File: src/rtl/pipe_valid_tracker.sv
// Valid-bit tracker that runs in lock-step with the AES round pipeline.
// Shifts an in_valid token through NUM_STAGES slots, keeps a running
// occupancy count and reports full/empty/drain-done status.
module pipe_valid_tracker #(
  parameter int NUM_STAGES   = 40,
  parameter int NUM_CNT_BITS = 6
) (
  input  logic                    clk,
  input  logic                    n_rst,
  input  logic                    clear,
  input  logic                    stall,
  input  logic                    in_valid,
  output logic                    out_valid,
  output logic [NUM_CNT_BITS-1:0] occupancy,
  output logic                    full_flag,
  output logic                    empty_flag,
  output logic                    drain_done
);

  // Reject depths that cannot shift or counts too narrow to reach NUM_STAGES.
  if (NUM_STAGES < 2) begin : g_bad_depth
    $error("pipe_valid_tracker: NUM_STAGES must be >= 2");
  end
  if ((2 ** NUM_CNT_BITS) <= NUM_STAGES) begin : g_bad_width
    $error("pipe_valid_tracker: 2**NUM_CNT_BITS must exceed NUM_STAGES");
  end

  localparam logic [NUM_CNT_BITS-1:0] CNT_ONE  = NUM_CNT_BITS'(1);
  localparam logic [NUM_CNT_BITS-1:0] CNT_FULL = NUM_CNT_BITS'(NUM_STAGES);

  logic [NUM_STAGES-1:0]   r_valid_sr;   // bit 0 = entry stage
  logic [NUM_CNT_BITS-1:0] r_occ;
  logic                    r_drain;
  logic [NUM_CNT_BITS-1:0] w_occ_nxt;
  logic                    w_exit;

  assign w_exit = r_valid_sr[NUM_STAGES-1];

  // Occupancy after an advance edge: +1 on entry, -1 on exit, unchanged when
  // both happen together. A full pipe always exits, so it never overflows.
  always_comb begin
    w_occ_nxt = r_occ;
    if (in_valid && !w_exit)      w_occ_nxt = r_occ + CNT_ONE;
    else if (!in_valid && w_exit) w_occ_nxt = r_occ - CNT_ONE;
  end

  // Token shift register, occupancy and drain pulse; clear beats stall beats advance.
  always_ff @(posedge clk or negedge n_rst) begin
    if (!n_rst) begin
      r_valid_sr <= '0;
      r_occ      <= '0;
      r_drain    <= 1'b0;
    end else if (clear) begin
      r_valid_sr <= '0;
      r_occ      <= '0;
      r_drain    <= (r_occ == CNT_ONE);
    end else if (stall) begin
      r_drain    <= 1'b0;
    end else begin
      r_valid_sr <= {r_valid_sr[NUM_STAGES-2:0], in_valid};
      r_occ      <= w_occ_nxt;
      r_drain    <= (r_occ == CNT_ONE) && (w_occ_nxt == '0);
    end
  end

  assign out_valid  = w_exit;
  assign occupancy  = r_occ;
  assign full_flag  = (r_occ == CNT_FULL);
  assign empty_flag = (r_occ == '0);
  assign drain_done = r_drain;

endmodule

File: config.mk
export PLATFORM = ihp-sg13g2
export DESIGN_NAME = pipe_valid_tracker
export DESIGN_NICKNAME = d
export VERILOG_FILES = /design/src/rtl/pipe_valid_tracker.sv
export SDC_FILE = /design/constraint.sdc
export NUM_CORES = 1
export LEC_CHECK = 0
export ABC_AREA = 0
export BUFFER_PORTS_ARGS = -buffer_cell sg13g2_buf_4
export CAP_MARGIN = 25
export CORE_MARGIN = 20
export CORE_UTILIZATION = 50
export DETAILED_ROUTE_END_ITERATION = 10
export PLACE_DENSITY = 0.77
export SLEW_MARGIN = 20
export SYNTH_ARGS = -nofsm -noshare
export SYNTH_HDL_FRONTEND = slang
export SYNTH_SLANG_ARGS = --single-unit
File: constraint.sdc
create_clock -name clk -period 0.8 [get_ports clk]
set_input_delay 0.16 -clock clk [delete_from_list [all_inputs] [get_ports clk]]
set_output_delay 0.16 -clock clk [all_outputs]
set_load 0.1 [all_outputs]
==> results.md, run 1 <==
* Final Max Slew Viols at 0
* Metal4 routed WL at 87 um
* Number of global-route vias before repair at 1817
* Netlist area before placement at 3885 um^2
* Final hold vios at 0
* Pre-antenna DRT Iters at 4
* Area enclosed by the die boundary at 16420 um^2
* Cells after DPL at 286
* Antenna violations before repair at 0
* Clock buffer count from CTS at 9
* Port buffer count at 14
* Dominant cells by area after synthesis: sg13g2_dfrbpq_1 59%, sg13g2_nand2_1 16%, sg13g2_a21oi_1 10%
* Length of routed Metal3 wiring at 2.590 mm
* Average size of a mapped cell at 17.04 um^2
* Pre-CTS setup slack at -128.1 ps
* Most frequent standard cell in the layout excluding fill and tap cells: sg13g2_nand2_1
* Worst endpoint data arrival time at 900 ps
* TritonCTS clock tree: built
* Cells along the critical path: nor4_2 > nor2b_2 > buf_8
* Reported net switching power at 730.5 uW
* Net switching share of the total power at 0.1587
* Post-layout minimum cycle time at 1060 ps
* Clk Latency, worst-skew pair at 230 ps
* # DRC at 0
* Slowest library cell on the worst path: sg13g2_dfrbpq_2
* Largest net degree at the start of global routing at 9
* Remaining max-slew budget at the tightest pin at 0.9358
* # fillers at 319
* Internal power at 3872 uW
* Antenna-violating nets left at 0
* Sort of element at the end of the critical path: primary output
* Post-synth top area share at 0.5927
* Standard-cell rows at 22
* Skew final at 5.746 ps
* Register bit total from synthesis at 47
* First-pass GRT wire length at 10.61 mm
* WHS Path Cells at 2
* FMAX at 943.3 MHz
* Level count of the clock H-tree at 3
* Netlist cell types at 24
* Floorplan core area at 7305 um^2
* Crit path largest cell delay at 210 ps
* Die width at 128.1 um
* Synth-to-Final Area Change at 35.92%
* Hold WS at 100.9 ps
* RSZ-0062 raised after global routing: true
* Most frequent cells in the layout: 82 x sg13g2_nand2_1, 40 x sg13g2_a21oi_1, 40 x sg13g2_dfrbpq_1, 39 x sg13g2_buf_1, 22 x sg13g2_buf_8
* Start of the worst register-to-register path: occupancy[1]
* Static leakage at 0.1721 uW
* I/O pin count at 15
* Gate power share at 0.085
* Power density over the cells at 871.7 nW/um^2
* Global route overflow at 0
* Total clock sinks at 47
* Sequential fraction of the synthesis area at 0.5927
* Worst vdd rail ir drop at 11.32 mV
* Type of the setup path with the least slack: register to primary output
* Final worst setup slack at -260.1 ps
* Clock share of power at 0.222
* Routed wire length at 6.754 mm
* GRT Util Overall at 0.05793
* Total vias in the final route at 1750
* Ant. Diodes at 0
* Transition time of the tightest slew-check pin at 160.9 ps
* Ys Warns at 1
* Type of origin of the critical path: register
* RePlAce Congestion at 0.4604
* Result of the run: finished with violations
* Post-detail-place hpwl at 4.480 mm
* Violations in the final reports: setup timing
* 1st-iter DRT viols at 60
* Root buffer cell: sg13g2_buf_4
* Clock tree buffer depth at 2
* Number of failing setup endpoints in the final timing report at 14
* Cell count after synthesis at 228
* Leading area contributor after synthesis: sg13g2_dfrbpq_1
* Max-cap check violation count at 0
* Post-CTS clock slew at the launch and capture registers of the worst setup and hold paths at 50 ps
* Setup slack on the worst flop-to-flop path at -220 ps
* Finished Core Util at 0.7228
* Endpoint of the worst hold path: r_valid_sr[29]
* Final instance count without filler cells at 313
* Layout cell share with drive strength beyond 1 at 0.2556
* Worst min-delay path category: input pin to register
* Synthesized Nets at 233
* Number of max-fanout violations in the final report at 0
* FF-to-FF End: occupancy[4]
* Overall power consumption at 4603 uW
* Hold Path Origin: clear
* Cells on worst reg2reg path at 7
* Count of inserted tapcells at 0
* Metal2 wire length at 4.075 mm
* Fraction of the cycle the final worst path needs at 1.325
* Height of the die at 128.1 um
* Count of hold buffers inserted by post-cts repair at 0
* Average via count per standard cell at 5.591
* Sequential cell fraction of total power at 0.693
* Data required time of the critical path at 640 ps
* Net total in the final layout at 313
* Highest net fanout along the worst path at 3
* Starting Density at 0.5318
* Final routed wire length divided by cell count at 21.58 um
[per-layer routing]
metal,track usage,vias to the layer above,part of all wire
Metal5,0,-,0
Metal4,0,0,0.013
Metal3,0.08477,20,0.38
Metal2,0.1557,778,0.60
Metal1,-,952,-
[Yosys cell counts]
master           number
sg13g2_and2_1         1
sg13g2_nor2b_1        2
sg13g2_nor2b_2        2
sg13g2_or2_2          1
sg13g2_a21oi_1       43
sg13g2_mux2_1         1
sg13g2_nand2b_1       2
sg13g2_and3_1         1
sg13g2_nor3_2         2
sg13g2_nand3_1        4
sg13g2_buf_16         1
sg13g2_buf_1          9
sg13g2_nand2_1       83
sg13g2_inv_1          1
sg13g2_buf_2          5
sg13g2_nor4_1         2
sg13g2_o21ai_1        3
sg13g2_or2_1          1
sg13g2_a22oi_1        1
sg13g2_nand3b_1       2
sg13g2_nor2_1         7
sg13g2_xnor2_1        5
sg13g2_xor2_1         2
sg13g2_dfrbpq_1      47
[cell families (layout without fill, tap and decap cells)]
family / count (synthesis) / count (layout) / synth area share
AND/OR/NAND/NOR: 110 / 110 / 0.2247
multiplexers: 1 / 1 / 0.004671
flip-flops: 47 / 47 / 0.5927
buffers and inverters: 16 / 101 / 0.04157
AO/OA/AOI/OAI: 47 / 47 / 0.1102
XOR/XNOR: 7 / 7 / 0.02616
[power groups by stage]
stage | Combinational, uW | Sequential, uW | Clock, uW
floorplan | 135 | 3270 | 0
global placement | 322 | 3240 | 0
detailed placement | 323 | 3240 | 0
CTS | 368 | 3190 | 1050
global route | 415 | 3190 | 1140
finish | 391 | 3190 | 1020
[worst max path at each step]
stage / startpoint / depth (start not counted) / slack (ps) / endpoint
2_1_floorplan: occupancy[0] / 3 / -630 / full_flag
3_3_place_gp: in_valid / 7 / -90 / occupancy[2]
3_5_place_dp: in_valid / 7 / -130 / occupancy[4]
4_1_cts: occupancy[3] / 4 / -240 / full_flag
5_1_grt: occupancy[5] / 3 / -320 / empty_flag
6_report: occupancy[5] / 3 / -260 / empty_flag
[critical path: cells and delay by family (launching register included)]
kind | cells | cell delay (ps)
AND/OR/NAND/NOR | 2 | 340
flip-flops | 1 | 210
buffers and inverters | 1 | 120
[final cells by class]
cell class,instances,area [um^2],share of cell area
clock buffer,15,174.2,0.03299
multi-input combinational,165,1466,0.2777
clock inverter,1,5.443,0.001031
inverter,1,5.443,0.001031
sequential,47,2315,0.4385
timing repair buffer,84,1314,0.2488
[flip-flops by register name (all words and copies together) (netlist names)]
signal      cells
r_valid_sr     40
occupancy       6
drain_done      1
[per-stage QoR]
stage	cell area (um^2)	setup TNS, ps
floorplan	3934	-2142
global placement	4603	-563.7
detailed placement	4603	-710.7
CTS	5062	-1181
global route	5280	-2609
finish	5280	-1713
[repair_timing]
item                       in CTS  in global routing
pin swaps                       7                  6
setup buffers                   6                  6
hold endpoints to repair        0                  0
cloned                          0                  0
setup endpoints to repair      16                 16
gates resized for setup        30                 14
No activity file was read; power rests on OpenSTA's default activity.
==> run 2, diff against run 1 <==
--- a/config.mk
+++ b/config.mk
@@ -12,6 +12,7 @@
 export CORE_UTILIZATION = 50
 export DETAILED_ROUTE_END_ITERATION = 10
 export PLACE_DENSITY = 0.77
+export SETUP_SLACK_MARGIN = 0.2
 export SLEW_MARGIN = 20
 export SYNTH_ARGS = -nofsm -noshare
 export SYNTH_HDL_FRONTEND = slang
==> run 2 against run 1 <==
Against the previous run:
- the run still ends with setup timing unresolved
- sequential share of layout area is 0.15 points lower
- sequential power about the same
- register-to-register slack got worse by 80 ps
- first-iteration DRC count grew 60%
- clock-buffer cell count fell by 1
- via count increased by 6.9%
- wire length up 9.8%
- hold slack lost 4.5 ps
- critical path type is now register to register
- highest routed layer unchanged
==> results.md, run 2 (synthesis gave the netlist of run 1 again) <==
* Register bank with the most flops: r_valid_sr
* Data required time of the critical path at 900 ps
* Clock buffer count from CTS at 9
* Floorplan core area at 7305 um^2
* Global route overflow at 0
* Root buffer cell: sg13g2_buf_4
* Final hold vios at 0
* Max FFs per register at 40
* Setup slack on the worst flop-to-flop path at -300 ps
* Area post-placement at 4462 um^2
* Cells along the critical path: buf_1 > buf_8 > nor3_2 > a22oi_1 > nor3_2 > xnor2_1 > nor2_1
* Ant. Diodes at 0
* Standard-cell rows at 22
* Number of failing setup endpoints in the final timing report at 14
* Area enclosed by the die boundary at 16420 um^2
* Result of the run: finished with violations
* 1st-iter DRT viols at 96
* RSZ-0062 raised after global routing: true
* GRT Util Overall at 0.06272
* Pre-CTS setup slack at -135.0 ps
* Number of max-fanout violations in the final report at 0
* Final routed wire length divided by cell count at 23.39 um
* Violations in the final reports: setup timing
* RePlAce Congestion at 0.4531
* Post-CTS clock slew at the launch and capture registers of the worst setup and hold paths at 50 ps
* Final Max Slew Viols at 0
* Overall power consumption at 4589 uW
* Max-cap check violation count at 0
* Largest net degree at the start of global routing at 9
* Slowest library cell on the worst path: sg13g2_dfrbpq_2
* Total clock sinks at 47
* Level count of the clock H-tree at 3
* Height of the die at 128.1 um
* Layout cell share with drive strength beyond 1 at 0.2429
* FMAX at 908.9 MHz
* I/O pin count at 15
* Most frequent cells in the layout: 81 x sg13g2_nand2_1, 50 x sg13g2_buf_1, 40 x sg13g2_dfrbpq_1, 39 x sg13g2_a21oi_1, 19 x sg13g2_buf_8
* Total vias in the final route at 1870
* Post-detail-place hpwl at 4.520 mm
* Category of cells accounting for the largest share of critical-path delay: simple AND/OR/NAND/NOR gates
* Synth-to-Final Area Change at 36.38%
* Type of the setup path with the least slack: register to register
* Final worst setup slack at -300.3 ps
* Antenna violations before repair at 0
* Pre-antenna DRT Iters at 4
* CP Buf/Inv Count at 2
* Average via count per standard cell at 5.899
* Starting Density at 0.5318
* Setup TNS at -1983 ps
* Net total in the final layout at 318
* TritonCTS clock tree: built
* Most frequent standard cell in the layout excluding fill and tap cells: sg13g2_nand2_1
* Non-Filler Cell Area, Final at 5298 um^2
* Worst endpoint data arrival time at 1200 ps
* Crit path largest cell delay at 210 ps
* Skew final at 4.491 ps
* Worst min-delay path category: input pin to register
* First-pass GRT wire length at 11.15 mm
* Die width at 128.1 um
* Count of inserted tapcells at 0
* Hold WS at 96.38 ps
* Remaining max-slew budget at the tightest pin at 0.9339
* Clk Latency, worst-skew pair at 230 ps
* Port buffer count at 14
* # DRC at 0
* Number of global-route vias before repair at 1728
* Antenna-violating nets left at 0
* Static leakage at 0.1782 uW
* Worst vdd rail ir drop at 19.81 mV
* Power density over the cells at 866.2 nW/um^2
* Transition time of the tightest slew-check pin at 165.7 ps
* Highest net fanout along the worst path at 4
* Type of origin of the critical path: register
* Clock tree buffer depth at 2
* Sort of element at the end of the critical path: register
* Fraction of the cycle the final worst path needs at 1.375
* Routed wire length at 7.416 mm
* CP most frequent cell: sg13g2_nor3_2
* Post-layout minimum cycle time at 1100 ps
run 2: cell types whose count changed in the layout (fill, tap and decap cells not counted), sizes merged:
cell,previous run,this run
buf,99,103
run 2: area by class of cell:
cell class                 count  area [um^2]
timing repair buffer          89         1314
fill                         288         2007
sequential                    47         2315
clock buffer                  14        166.9
inverter                       1        18.14
clock inverter                 1        5.443
multi-input combinational    165         1479
run 2: timing repair:
item                       4_1_cts  5_1_grt
hold buffers                     0        0
gates resized for setup         34       19
pin swaps                        8       10
setup endpoints to repair       17       18
setup buffers                   14        8
run 2: power by group:
part | switching, uW | internal [uW]
logic | 217 | 182
registers | 8.24 | 3190
clock network | 507 | 487
run 2: final timing paths:
path | cells past startpoint | end | start
worst max-delay path | 7 | occupancy[5] | occupancy[2]
worst min-delay path | 2 | r_valid_sr[12] | clear
worst max register to register | 7 | occupancy[5] | occupancy[2]
worst min register to register | 2 | r_valid_sr[2] | r_valid_sr[2]
max in group asynchronous | 3 | r_valid_sr[28] | n_rst
min in group asynchronous | 1 | r_valid_sr[19] | n_rst
run 2: per-layer routing:
layer	GRT usage	wire (um)	up-vias
Metal5	0	0	-
Metal4	0.0005821	256	0
Metal3	0.08212	2701	47
Metal2	0.1807	4459	859
Metal1	-	-	964
run 2: stage by stage:
stage / util / instances
final: 0.7253 / 317
after global routing: 0.7253 / 317
after CTS: 0.6888 / 309
after detailed placement: 0.6108 / 280
after global placement: 0.6108 / 280
after floorplan: - / 228
==> run 3, diff against run 2 <==
--- a/config.mk
+++ b/config.mk
@@ -13,6 +13,7 @@
 export DETAILED_ROUTE_END_ITERATION = 10
 export PLACE_DENSITY = 0.77
 export SETUP_SLACK_MARGIN = 0.2
+export SKIP_LAST_GASP = 1
 export SLEW_MARGIN = 20
 export SYNTH_ARGS = -nofsm -noshare
 export SYNTH_HDL_FRONTEND = slang
==> run 3 against run 2 <==
Against the previous run:
- the flow still finishes with violations (setup timing)
- clock skew down 1.3 ps
- sequential share of layout area grew 0.45 points
- non-clock buffer count down 2
- worst setup slack worse by 3.3 ps
- largest cell class unchanged
- hold slack better by 1.4 ps
- global-route usage about the same
- critical path type unchanged
- clock-buffer cell count unchanged
- power shrank 0.14%
- register-to-register slack is essentially flat
- sequential cell count unchanged
- critical path depth is the same
==> results.md, run 3 (synthesis gave the netlist of run 1 again) <==
* Result of the run: finished with violations
* Violations in the final reports: setup timing
* Floorplan core area at 7305 um^2
* Clock tree buffer depth at 2
* Clk Latency, worst-skew pair at 230 ps
* Worst endpoint data arrival time at 1210 ps
* Count of inserted tapcells at 0
* Area enclosed by the die boundary at 16420 um^2
* Average via count per standard cell at 5.937
* Pre-antenna DRT Iters at 4
* CP Buf/Inv Count at 2
* Sort of element at the end of the critical path: register
* Final Max Slew Viols at 0
* Crit. Startpoint: occupancy[2]
* 1st-iter DRT viols at 109
* Number of global-route vias before repair at 1728
* First-pass GRT wire length at 11.12 mm
* Final routed wire length divided by cell count at 23.97 um
* Category of cells accounting for the largest share of critical-path delay: simple AND/OR/NAND/NOR gates
* Metal2 wire length at 4.432 mm
* Most frequent cells in the layout: 82 x sg13g2_nand2_1, 49 x sg13g2_buf_1, 40 x sg13g2_a21oi_1, 40 x sg13g2_dfrbpq_1, 17 x sg13g2_buf_8
* Start of the worst register-to-register path: occupancy[2]
* CP most frequent cell: sg13g2_nor3_2
* Slowest library cell on the worst path: sg13g2_dfrbpq_2
* Hold Path Origin: clear
* Highest net fanout along the worst path at 4
* Register area at 2315 um^2
* Largest net degree at the start of global routing at 9
* Metal4 routed WL at 348 um
* Post-layout minimum cycle time at 1104 ps
* Register bank with the most flops: r_valid_sr
* TritonCTS clock tree: built
* RSZ-0062 raised after global routing: true
* Synth-to-Final Area Change at 34.98%
* Port buffer count at 14
* GRT Util Overall at 0.06259
* Worst min-delay path category: input pin to register
* Clock buffer count from CTS at 9
* Data required time of the critical path at 900 ps
* Power density over the cells at 873.9 nW/um^2
* Height of the die at 128.1 um
* Max FFs per register at 40
* Standard-cell rows at 22
* Final worst setup slack at -303.6 ps
* Overall power consumption at 4582 uW
* Type of the setup path with the least slack: register to register
* Die width at 128.1 um
* Remaining max-slew budget at the tightest pin at 0.9359
* Type of origin of the critical path: register
* I/O pin count at 15
* # DRC at 0
* Net total in the final layout at 316
* Post-CTS clock slew at the launch and capture registers of the worst setup and hold paths at 50 ps
* Fraction of the cycle the final worst path needs at 1.379
* Transition time of the tightest slew-check pin at 160.7 ps
* Antenna-violating nets left at 0
* Worst vdd rail ir drop at 6.186 mV
* Level count of the clock H-tree at 3
* Crit path largest cell delay at 210 ps
* Most frequent standard cell in the layout excluding fill and tap cells: sg13g2_nand2_1
* Total clock sinks at 47
* Max-cap check violation count at 0
* Antenna violations before repair at 0
* Number of failing setup endpoints in the final timing report at 14
* Starting Density at 0.5318
* Length of routed Metal3 wiring at 2.770 mm
* # fillers at 300
* Area used by multi-input combinational logic at 1470 um^2
* Layout cell share with drive strength beyond 1 at 0.2349
* Routed wire length at 7.551 mm
* Skew final at 3.213 ps
* Final hold vios at 0
* FMAX at 906.1 MHz
* Static leakage at 0.1782 uW
* Number of max-fanout violations in the final report at 0
* RePlAce Congestion at 0.4531
* Cells along the critical path: buf_1 > buf_8 > nor3_2 > a22oi_1 > nor3_2 > xnor2_1 > nor2_1
* Total vias in the final route at 1870
* Pre-CTS setup slack at -135.0 ps
* Root buffer cell: sg13g2_buf_4
* Post-detail-place hpwl at 4.520 mm
* Ant. Diodes at 0
* Global route overflow at 0
==> run 3: changes by cell type in the layout (fill, tap and decap cells not counted), sizes merged <==
cell / change
buf: -2
==> run 3: path summary, 6_finish.rpt <==
check	end	slack (ps)	cells past startpoint
max	occupancy[5]	-300	7
min	r_valid_sr[12]	100	2
max reg2reg	occupancy[5]	-300	7
min reg2reg	r_valid_sr[2]	290	2
max in group asynchronous	r_valid_sr[27]	400	3
min in group asynchronous	r_valid_sr[19]	160	1
==> run 3: layer usage <==
layer	global-route usage	part of all wire
Metal5	0	0
Metal2	0.1802	0.59
Metal4	0.0005821	0.046
Metal3	0.08212	0.37
==> run 3: repair_timing <==
| action | CTS | global route |
|---|---|---|
| pin swaps | 8 | 10 |
| gates resized for setup | 33 | 15 |
| setup buffers | 14 | 6 |
| hold buffers | 0 | 0 |
| setup endpoints to repair | 17 | 18 |
| endpoints found under the hold margin | 0 | 0 |
| gates cloned | 0 | 0 |
==> run 3: report_power, final <==
part	internal [uW]	switching, uW	total, uW
registers	3190	7.15	3190
clock network	487	508	995
logic	176	217	393
total	3850	731	4580
==> run 3: area by class of cell <==
type | instances | share of cell area
Inverter | 1 | 0.003460
Clock inverter | 1 | 0.001038
Timing Repair Buffer | 87 | 0.2419
Clock buffer | 14 | 0.03183
Sequential cell | 47 | 0.4415
Multi-Input combinational cell | 165 | 0.2803
==> run 3: through the flow <==
stage	util	hold WS, ps	setup TNS (ps)	instances	area, um^2
5_1_grt	0.7178	87.11	-2709	315	5244
6_report	0.7178	97.77	-1970	315	5244
3_5_place_dp	0.6108	283.2	-737.9	280	4462
4_1_cts	0.6885	88.99	-1344	309	5030
2_1_floorplan	-	257.0	-2139	228	4061
3_3_place_gp	0.6108	278.6	-551.4	280	4462
